## config.mk

```make
export PLATFORM = ihp-sg13g2
export DESIGN_NAME = vita_frame_sequencer
export DESIGN_NICKNAME = d
export VERILOG_FILES = /design/src/rtl/vita_sync_pkg.sv /design/src/rtl/vita_lock_monitor.sv /design/src/rtl/vita_frame_sequencer.sv
export SDC_FILE = /design/constraint.sdc
export NUM_CORES = 1
export LEC_CHECK = 0
export ABC_AREA = 1
export BUFFER_PORTS_ARGS = -buffer_cell sg13g2_buf_2
export CORE_UTILIZATION = 37
export DETAILED_ROUTE_END_ITERATION = 10
export PLACE_DENSITY = 0.59
export SLEW_MARGIN = 40
export SYNTH_ARGS = -nofsm -noshare
export SYNTH_HDL_FRONTEND = slang
export SYNTH_HIERARCHICAL = 1
export SYNTH_SLANG_ARGS = --single-unit
```

## constraint.sdc

```tcl
create_clock -name par_clock -period 1.6 [get_ports par_clock]
set_input_delay 0.08 -clock par_clock [delete_from_list [all_inputs] [get_ports par_clock]]
set_output_delay 0.08 -clock par_clock [all_outputs]
set_load 0.01 [all_outputs]
```

## src/rtl/vita_sync_pkg.sv

```systemverilog
// Shared types, sync-word constants and default widths for the VITA2000 frame sequencer.
// Included by vita_lock_monitor and vita_frame_sequencer.
package vita_sync_pkg;

   localparam int TP_LOCK_COUNT_DEF = 16;
   localparam int INV_LIMIT_DEF     = 4;
   localparam int WORD_W_DEF        = 11;
   localparam int LINE_W_DEF        = 12;

   localparam logic [7:0] SYNC_FS  = 8'hAA;
   localparam logic [7:0] SYNC_FE  = 8'hCA;
   localparam logic [7:0] SYNC_LS  = 8'h2A;
   localparam logic [7:0] SYNC_LE  = 8'h4A;
   localparam logic [7:0] SYNC_BL  = 8'h05;
   localparam logic [7:0] SYNC_IMG = 8'h0D;
   localparam logic [7:0] SYNC_CRC = 8'h16;
   localparam logic [7:0] SYNC_TP  = 8'hE9;

   typedef enum logic [1:0] {
      UNLOCKED,
      IDLE,
      LINE,
      GAP
   } seq_state_t;

   typedef enum logic [3:0] {
      CODE_NONE,
      CODE_INV,
      CODE_TP,
      CODE_FS,
      CODE_FE,
      CODE_LS,
      CODE_LE,
      CODE_IMG,
      CODE_CRC,
      CODE_BL
   } sync_code_t;

   // Collapses the decoded flags into one code; a non-one-hot input keeps the highest-priority flag.
   function automatic sync_code_t resolve_code(
      input logic fs, input logic fe, input logic ls, input logic le, input logic bl,
      input logic tp, input logic img, input logic crc, input logic inv
   );
      if (inv)      return CODE_INV;
      else if (tp)  return CODE_TP;
      else if (fs)  return CODE_FS;
      else if (fe)  return CODE_FE;
      else if (ls)  return CODE_LS;
      else if (le)  return CODE_LE;
      else if (img) return CODE_IMG;
      else if (crc) return CODE_CRC;
      else if (bl)  return CODE_BL;
      else          return CODE_NONE;
   endfunction

endpackage

```

## src/rtl/vita_lock_monitor.sv

```systemverilog
// Link lock tracker: declares lock after a run of training patterns and drops it
// after a run of invalid codes, pulsing realign_req on the drop.
module vita_lock_monitor
   import vita_sync_pkg::*;
#(
   parameter int TP_LOCK_COUNT = TP_LOCK_COUNT_DEF,
   parameter int INV_LIMIT     = INV_LIMIT_DEF
)
(
   input  logic       par_clock,
   input  logic       reset_n,
   input  logic       enable,
   input  sync_code_t code,
   output logic       locked,
   output logic       realign_req,
   output logic       lock_gain,
   output logic       lock_loss
);

   localparam int TP_W  = $clog2(TP_LOCK_COUNT + 1);
   localparam int INV_W = $clog2(INV_LIMIT + 1);

   logic [TP_W-1:0]  tp_cnt;
   logic [INV_W-1:0] inv_cnt;

   // Same-cycle lock events so the sequencer FSM changes state on the same edge as locked.
   always_comb begin
      lock_gain = enable && !locked && (code == CODE_TP)
                  && (tp_cnt == TP_W'(TP_LOCK_COUNT - 1));
      lock_loss = enable && locked && (code == CODE_INV)
                  && (inv_cnt == INV_W'(INV_LIMIT - 1));
   end

   always_ff @(posedge par_clock or negedge reset_n) begin
      if (!reset_n) begin
         locked      <= 1'b0;
         realign_req <= 1'b0;
         tp_cnt      <= '0;
         inv_cnt     <= '0;
      end else if (!enable) begin
         locked      <= 1'b0;
         realign_req <= 1'b0;
         tp_cnt      <= '0;
         inv_cnt     <= '0;
      end else begin
         realign_req <= 1'b0;
         if (!locked) begin
            inv_cnt <= '0;
            if (lock_gain) begin
               locked <= 1'b1;
               tp_cnt <= '0;
            end else if (code == CODE_TP) begin
               tp_cnt <= tp_cnt + TP_W'(1);
            end else begin
               tp_cnt <= '0;
            end
         end else begin
            tp_cnt <= '0;
            if (lock_loss) begin
               locked      <= 1'b0;
               realign_req <= 1'b1;
               inv_cnt     <= '0;
            end else if (code == CODE_INV) begin
               inv_cnt <= inv_cnt + INV_W'(1);
            end else begin
               inv_cnt <= '0;
            end
         end
      end
   end

endmodule

```

## src/rtl/vita_frame_sequencer.sv

```systemverilog
// Frame/line sequencer behind the VITA2000 LVDS synchronizer; all outputs registered.
// Optional macro VITA_CRC_CAPTURE_EN adds crc_word/crc_valid capture of the CRC after LE/FE.
module vita_frame_sequencer
   import vita_sync_pkg::*;
#(
   parameter int TP_LOCK_COUNT = TP_LOCK_COUNT_DEF,
   parameter int INV_LIMIT     = INV_LIMIT_DEF,
   parameter int WORD_W        = WORD_W_DEF,
   parameter int LINE_W        = LINE_W_DEF
)
(
   input  logic              par_clock,
   input  logic              reset_n,
   input  logic              enable,
   input  logic              FS,
   input  logic              FE,
   input  logic              LS,
   input  logic              LE,
   input  logic              BL,
   input  logic              TP,
   input  logic              IMG,
   input  logic              CRC,
   input  logic              INV,
   input  logic [31:0]       cam_d,
   input  logic [WORD_W-1:0] cfg_words_per_line,
   output logic              locked,
   output logic              realign_req,
   output logic              pix_valid,
   output logic [31:0]       pix_data,
   output logic              pix_sof,
   output logic              pix_sol,
   output logic              pix_eol,
   output logic              pix_eof,
   output logic [LINE_W-1:0] line_cnt,
   output logic              frame_done,
   output logic              err_seq,
`ifdef VITA_CRC_CAPTURE_EN
   output logic [31:0]       crc_word,
   output logic              crc_valid,
`endif
   output logic              err_len
);

   sync_code_t        code;
   seq_state_t        state;
   logic [WORD_W-1:0] word_cnt;
   logic [WORD_W-1:0] word_cnt_inc;
   logic [LINE_W-1:0] line_cnt_inc;
   logic              len_bad;
   logic              frame_err;
   logic              lock_gain;
   logic              lock_loss;

   // The extra bit keeps a saturated counter from ever matching the configured length.
   always_comb begin
      code         = resolve_code(FS, FE, LS, LE, BL, TP, IMG, CRC, INV);
      word_cnt_inc = (word_cnt == '1) ? word_cnt : word_cnt + WORD_W'(1);
      line_cnt_inc = (line_cnt == '1) ? line_cnt : line_cnt + LINE_W'(1);
      len_bad      = ({1'b0, word_cnt} + (WORD_W + 1)'(1)) != {1'b0, cfg_words_per_line};
   end

   vita_lock_monitor #(
      .TP_LOCK_COUNT (TP_LOCK_COUNT),
      .INV_LIMIT     (INV_LIMIT)
   ) u_lock (
      .par_clock   (par_clock),
      .reset_n     (reset_n),
      .enable      (enable),
      .code        (code),
      .locked      (locked),
      .realign_req (realign_req),
      .lock_gain   (lock_gain),
      .lock_loss   (lock_loss)
   );

   always_ff @(posedge par_clock or negedge reset_n) begin
      if (!reset_n) begin
         state      <= UNLOCKED;
         word_cnt   <= '0;
         line_cnt   <= '0;
         frame_err  <= 1'b0;
         pix_data   <= '0;
         pix_valid  <= 1'b0;
         pix_sof    <= 1'b0;
         pix_sol    <= 1'b0;
         pix_eol    <= 1'b0;
         pix_eof    <= 1'b0;
         frame_done <= 1'b0;
         err_seq    <= 1'b0;
         err_len    <= 1'b0;
      end else begin
         pix_data   <= cam_d;
         pix_valid  <= 1'b0;
         pix_sof    <= 1'b0;
         pix_sol    <= 1'b0;
         pix_eol    <= 1'b0;
         pix_eof    <= 1'b0;
         frame_done <= 1'b0;
         err_seq    <= 1'b0;
         err_len    <= 1'b0;
         if (!enable || lock_loss) begin
            state     <= UNLOCKED;
            word_cnt  <= '0;
            line_cnt  <= '0;
            frame_err <= 1'b0;
         end else begin
            case (state)
               UNLOCKED: begin
                  if (lock_gain) state <= IDLE;
               end
               IDLE: begin
                  case (code)
                     CODE_FS: begin
                        state     <= LINE;
                        pix_valid <= 1'b1;
                        pix_sof   <= 1'b1;
                        pix_sol   <= 1'b1;
                        line_cnt  <= '0;
                        word_cnt  <= WORD_W'(1);
                        frame_err <= 1'b0;
                     end
                     CODE_FE, CODE_LS, CODE_LE, CODE_IMG: err_seq <= 1'b1;
                     default: ;
                  endcase
               end
               LINE: begin
                  case (code)
                     CODE_IMG: begin
                        pix_valid <= 1'b1;
                        word_cnt  <= word_cnt_inc;
                     end
                     CODE_LE: begin
                        state     <= GAP;
                        pix_valid <= 1'b1;
                        pix_eol   <= 1'b1;
                        err_len   <= len_bad;
                        frame_err <= frame_err | len_bad;
                     end
                     CODE_FE: begin
                        state      <= IDLE;
                        pix_valid  <= 1'b1;
                        pix_eol    <= 1'b1;
                        pix_eof    <= 1'b1;
                        err_len    <= len_bad;
                        frame_done <= !(frame_err || len_bad);
                     end
                     CODE_BL, CODE_TP, CODE_FS, CODE_LS: begin
                        state   <= IDLE;
                        err_seq <= 1'b1;
                     end
                     default: ;
                  endcase
               end
               GAP: begin
                  case (code)
                     CODE_LS: begin
                        state     <= LINE;
                        pix_valid <= 1'b1;
                        pix_sol   <= 1'b1;
                        line_cnt  <= line_cnt_inc;
                        word_cnt  <= WORD_W'(1);
                     end
                     CODE_FS, CODE_IMG, CODE_LE, CODE_FE: begin
                        state   <= IDLE;
                        err_seq <= 1'b1;
                     end
                     default: ;
                  endcase
               end
               default: state <= UNLOCKED;
            endcase
         end
      end
   end

`ifdef VITA_CRC_CAPTURE_EN
   logic crc_armed;

   // Arms on an accepted LE/FE and captures only the first CRC word that follows it.
   always_ff @(posedge par_clock or negedge reset_n) begin
      if (!reset_n) begin
         crc_armed <= 1'b0;
         crc_word  <= '0;
         crc_valid <= 1'b0;
      end else begin
         crc_valid <= 1'b0;
         if (!enable || lock_loss || state == UNLOCKED) begin
            crc_armed <= 1'b0;
         end else if (crc_armed && code == CODE_CRC) begin
            crc_word  <= cam_d;
            crc_valid <= 1'b1;
            crc_armed <= 1'b0;
         end else if (state == LINE && (code == CODE_LE || code == CODE_FE)) begin
            crc_armed <= 1'b1;
         end else if (code == CODE_FS || code == CODE_LS) begin
            crc_armed <= 1'b0;
         end
      end
   end
`endif

endmodule

```

## Yosys cells after proc, flatten, opt, wreduce, memory -nomap -nowiden

Index checks and enable logic that the tools add are counted.

- Add/subtract/negate cells: 5
- Equality and inequality tests: 25
- Muxes and demuxes: 71
- Bitwise logic cells: 1
- Reductions and logical operators: 25

Operators with widths:

| operator | count |
|---|---|
| $mux 11 | 5 |
| $mux 12 | 4 |
| $mux 4 | 9 |
| $mux 1 | 33 |
| $pmux 11 s3 | 1 |
| $pmux 12 s2 | 1 |
| $ne 3x3->1 const B | 7 |
| $mux 5 | 4 |
| $eq 4x3->1 const B | 4 |
| $add 11x1->12 const B | 1 |
| $add 12x1->12 const B | 1 |
| $eq 12x12->1 const B | 1 |
| $mux 3 | 4 |
| $ne 12x11->1 | 1 |
| $reduce_or 4->1 | 3 |
| $add 11x1->11 const B | 1 |
| $eq 11x11->1 const B | 1 |
| $eq 4x2->1 const B | 2 |
| $pmux 2 s2 | 2 |
| $pmux 2 s4 | 1 |
| $reduce_and 4->1 | 2 |
| $logic_and 1x1->1 | 6 |
| $mux 2 | 3 |
| $pmux 1 s3 | 2 |
| 22 further kinds | 28 |

- Bits in registers: 76
- Input port bits: 55
- Output and inout port bits: 54
- Word-level logic and storage cells: 144

## Depth between registers and ports, before layout

- Word-level depth: 15
- Depth in mapped cells: 25
- Gate-level depth less buffers: 25

## Cells and area by module

The synthesis kept the hierarchy.

Modules (own cells, without submodules):

| module | times used | cells an instance | area an instance (um^2) |
|---|---|---|---|
| vita_frame_sequencer | 1 | 361 | 5718.9 |
| vita_lock_monitor | 1 | 51 | 840.1 |

## Least setup slack after synthesis

Ideal clock, no wire load.

- Kind: input port to flip-flop
- Start: input port CRC
- End: register word_cnt[5]
- Setup time: 119 ps
- Data arrival time: 1570 ps
- Data required time: 1481 ps
- Path slack: -88 ps
- Stages on the path: 23
- Path through: inv_1 nand2_1 nand2_1 nand2_1 nand2b_1 nand2_2 nand2b_1 nand2_1 nand2_1 nand2_1 nor2_1 nand3_1 inv_1 nor2b_1 inv_1 nor2_1 inv_1 nor2_1 inv_1 buf_1 nor2_1 nand3_1 nand2_1

- Word-level cells in the longest chain between the ends: 14

RTL lines:

| item | RTL line | RTL |
|---|---|---|
| from (decl) | vita_frame_sequencer.sv:22 | `input logic CRC,` |
| $mux 4 * | vita_sync_pkg.sv:51 | `else if (crc) return CODE_CRC;` |
| $mux 4 * | vita_sync_pkg.sv:50 | `else if (img) return CODE_IMG;` |
| $mux 4 * | vita_sync_pkg.sv:49 | `else if (le) return CODE_LE;` |
| $mux 4 * | vita_sync_pkg.sv:48 | `else if (ls) return CODE_LS;` |
| $mux 4 * | vita_sync_pkg.sv:47 | `else if (fe) return CODE_FE;` |
| $mux 4 * | vita_sync_pkg.sv:46 | `else if (fs) return CODE_FS;` |
| $mux 4 * | vita_sync_pkg.sv:45 | `else if (tp) return CODE_TP;` |
| $mux 4 * | vita_sync_pkg.sv:44 | `if (inv) return CODE_INV;` |
| net code[0] | vita_frame_sequencer.sv:44 | `sync_code_t code;` |
| $eq 4x1->1 * | vita_lock_monitor.sv:30 | `lock_loss = enable && locked && (code == CODE_INV)` |
| $logic_and 1x1->1 * | vita_lock_monitor.sv:30 |  |
| $logic_and 1x1->1 * | vita_lock_monitor.sv:31 | `&& (inv_cnt == INV_W'(INV_LIMIT - 1));` |
| net lock_loss | vita_frame_sequencer.sv:52 | `logic lock_loss;` |
| $logic_or 1x1->1 * | vita_frame_sequencer.sv:101 | `if (!enable \|\| lock_loss) begin` |
| $ne 3x3->1 (no source line) or $reduce_bool 4->1 (tied branches) | - |  |
| $reduce_and 5->1 (no source line) | - |  |
| to (signal assigned) | vita_frame_sequencer.sv:130 | `word_cnt <= word_cnt_inc;` |
| to (decl) | vita_frame_sequencer.sv:46 | `logic [WORD_W-1:0] word_cnt;` |

The timed path passes the listed nets; every way through them passes the cells marked *.
A chain may end at the register's enable or synchronous reset.

## Final worst setup path

- Start: register line_cnt[2]
- End: register line_cnt[0]

- Word-level cells in the longest chain between the ends: 3

RTL lines:

| item | RTL line | RTL |
|---|---|---|
| from (decl) | vita_frame_sequencer.sv:34 | `output logic [LINE_W-1:0] line_cnt,` |
| from (signal assigned) | vita_frame_sequencer.sv:160 | `line_cnt <= line_cnt_inc;` |
| $eq 12x12->1 | vita_frame_sequencer.sv:58 | `line_cnt_inc = (line_cnt == '1) ? line_cnt : line_cnt + LINE_W'(1);` |
| $ne 3x3->1 (no source line) | - |  |
| $reduce_and 4->1 (no source line) | - |  |

Every way passes these cells.

==> impl_results.md <==
- Syn Nets: approximately 470
- DR iter-0 viols: 135
- Nets: about 700
- Top delay family on crit path: simple AND/OR/NAND/NOR gates
- Startpoint Class: flop
- Die Footprint: 0.0283 sq mm
- N_taps: 0
- Worst path cell trace: nand3_1 > nor2_2 > nand2_2 > nor2_2 > nand2_2 > nor2b_2 > nand2_2 > nor2b_2 > nand4_1 > nand2_2 > buf_2 > nand2_1 > o21ai_1
- WP data required: 1.80 ns
- Peak VDD IR: 12.5 mV
- Count of warnings emitted by yosys: 4
- GRT Total Usage: ~6.8%
- CTS sink count: 76
- Synth Cell Area: about 0.0066 sq mm
- Vias per inst: between 5 and 6
- P per Cell Area: 513 mW/mm^2
- Worst Path Buf+Inv: 1
- Die height: 168 um
- Port Buf Inserts: 108
- Largest net degree at the start of global routing: 17
- Top post-synthesis cells by area: dfrbpq_1 57%, nand2_1 10%, nand3_1 5.4%, nor2_1 4.2%, inv_1 3.5%
- GR Overflow Total: 0
- DRT Metal2 WL: 7270 um
- DR vias: 3312
- Relative slew slack: 89.1%
- Area leader, netlist: dfrbpq_1
- Initial Util: 38.5%
- DR DRC count: 0
- Final worst slack: 0.138 ns
- Seq cells post-synth: 76
- Hold Vio Cnt, Final: 0
- DR pass1 iterations: 4
- CTS clock-pin slew for the worst setup and hold paths: 0.03 ns
- Top-area cell type share of the netlist area: around 57%
- CTS Buf Count: 17
- Metal4 WL: 279 um
- H-tree level count: 4
- ANT nets after route: 0
- Power Total: 4.70 mW
- Netlist cell types: 29
- DP Worst Slack: -0.117 ns
- Max-cap violations: 0
- Final clock skew: roughly 0.0040 ns
- Hold Crit Class: in -> async
- Achievable Freq: 0.684 GHz
- Post-Layout Cell Count: 650
- # rows: 34
- Final setup viols: 0
- CP max FO: 5
- Synthesis-to-finish area growth: 39.6%
- CTS tree: done
- Outcome: finished with violations
- Ports: 109
- Final Cycle Share: about nine tenths
- RD Place Congestion: 0.506
- Final HPWL DP: 10500 um
- Min cycle time layout: 1.46 ns
- Max-fanout violation count: 1
- CP max stage delay: 0.20 ns
- Core area: 0.0170 sq mm
- Vias in the first global route: 3465
- Post-Syn Instances: between 400 and 500
- # fillers: 966
- Register area share after synthesis: 56.8%
- Dpl cells: 582
- Clock Latency Late Sink: about 0.33 ns
- Final Util: a little over half
- Setup crit end kind: flop
- CP arrival: 1.66 ns
- CTS Buffer Depth: 2
- Most common cell on crit path: nand2_2
- CTS root buf: buf_4
- Drt wl/cell: 21.6 um
- Actual slew at the worst max-slew pin: 0.274 ns
- Routed wire length: 14000 um
- Pleak: approximately 550 nW
- Max Slew Vio Count: 0
- CP max stage cell: dfrbpq_2
- Number of antenna violations at the first check in global routing: 0
- Fin Setup TNS: 0 ns
- Die W: 168 um
- Mean post-synth cell area: 15.9 sq um
- RSZ-0062 raised after global routing: true
- Setup Crit Path Kind: reg -> reg
- Proportion of layout cells with a drive suffix above 1: 30.0%
- Ys flop type: dfrbpq_1
- Metal3 WL: 6480 um
- Global-route wire length before repair: 22000 um
- Violated checks: fanout limit
- Antenna cells: 0
## report_power, final
part	internal, mW	switching [mW]	total [mW]
clock network	0.760	0.508	1.27
logic	0.344	0.370	0.714
registers	2.67	0.0460	2.72
## stage by stage
step / area [sq um] / hold slack, ns
after global placement: 8050 / 0.171
final: 9160 / 0.0218
after detailed placement: 8050 / 0.171
after CTS: 9000 / 0.00919
after global routing: 9160 / 0.00859
after floorplan: 6580 / 0.112
## flip-flops by register name (all words and copies together) (netlist names), 2 cells and up
| register | flops |
|---|---|
| pix_data | 32 |
| line_cnt | 12 |
| word_cnt | 11 |
| u_lock/tp_cnt | 5 |
| u_lock/inv_cnt | 3 |
| state | 2 |
## worst register-to-register path, stage delays in order (launching register included)
cell and delay (ns):
dfrbpq_2 0.20, nand3_1 0.15, nor2_2 0.10, nand2_2 0.07
nor2_2 0.10, nand2_2 0.08, nor2b_2 0.08, nand2_2 0.06
nor2b_2 0.07, nand4_1 0.12, nand2_2 0.10, buf_2 0.12
nand2_1 0.05, o21ai_1 0.04
## cell usage after synthesis, types with 5 or more instances
cell and n:
a21oi_1 13, nor2_1 38, nand2b_1 16, dfrbpq_1 76
o21ai_1 16, nor2_2 11, nor3_1 8, nor2b_1 7
nand3_1 39, nand2_1 91, nand2_2 17, nand3b_1 5
inv_1 42
## path summary, 6_finish.rpt
kind	startpoint	to	slack, ns	cells past startpoint
worst max-delay path	line_cnt[2]$_DFFE_PN0P_	line_cnt[0]$_DFFE_PN0P_	0.14	13
worst min-delay path	reset_n	pix_data[7]$_DFF_PN0_	0.02	1
worst max register to register	line_cnt[2]$_DFFE_PN0P_	line_cnt[0]$_DFFE_PN0P_	0.14	13
worst min register to register	u_lock/inv_cnt[0]$_DFF_PN0_	u_lock/inv_cnt[0]$_DFF_PN0_	0.27	1
max in group asynchronous	reset_n	word_cnt[1]$_DFFE_PN0P_	1.08	3
min in group par_clock	cfg_words_per_line[10]	frame_done$_DFF_PN0_	0.05	6
## layout by cell type (no fill, tap or decap), types with 21 or more instances in the layout
cell type and instances:
dlygate4sd3_1 33, nor2_1 34, nand2_1 86, buf_1 69
inv_1 45, buf_8 21, nand2_2 22, nand3_1 39
dfrbpq_1 71, buf_2 115
## layer usage
layer	global-route usage [%]	share of wire [%]
Metal5	0	0
Metal2	16.7	52
Metal4	0.338	2.0
Metal3	10.9	46
## area by class of cell
type                       instances  area (sq um)  area share, %
inverter                          46           259           2.83
clock buffer                      17           392           4.28
sequential                        76          3730           40.8
clock inverter                     4          21.8          0.238
timing repair buffer             223          2220           24.2
multi-input combinational        284          2530           27.7
## cells by family after synthesis
kind of cell,share of synthesized area [%]
flops,56.8
compound gates,4.56
buf+inv,5.20
xor+xnor,0.885
simple gates,32.6
## timing repair
action,in CTS,in global routing
setup buffers,0,14
hold buffers,33,0
endpoints found under the setup margin,0,14
gates resized for setup,0,14
hold endpoints to repair,33,0
(Power assumes the default switching activity.)
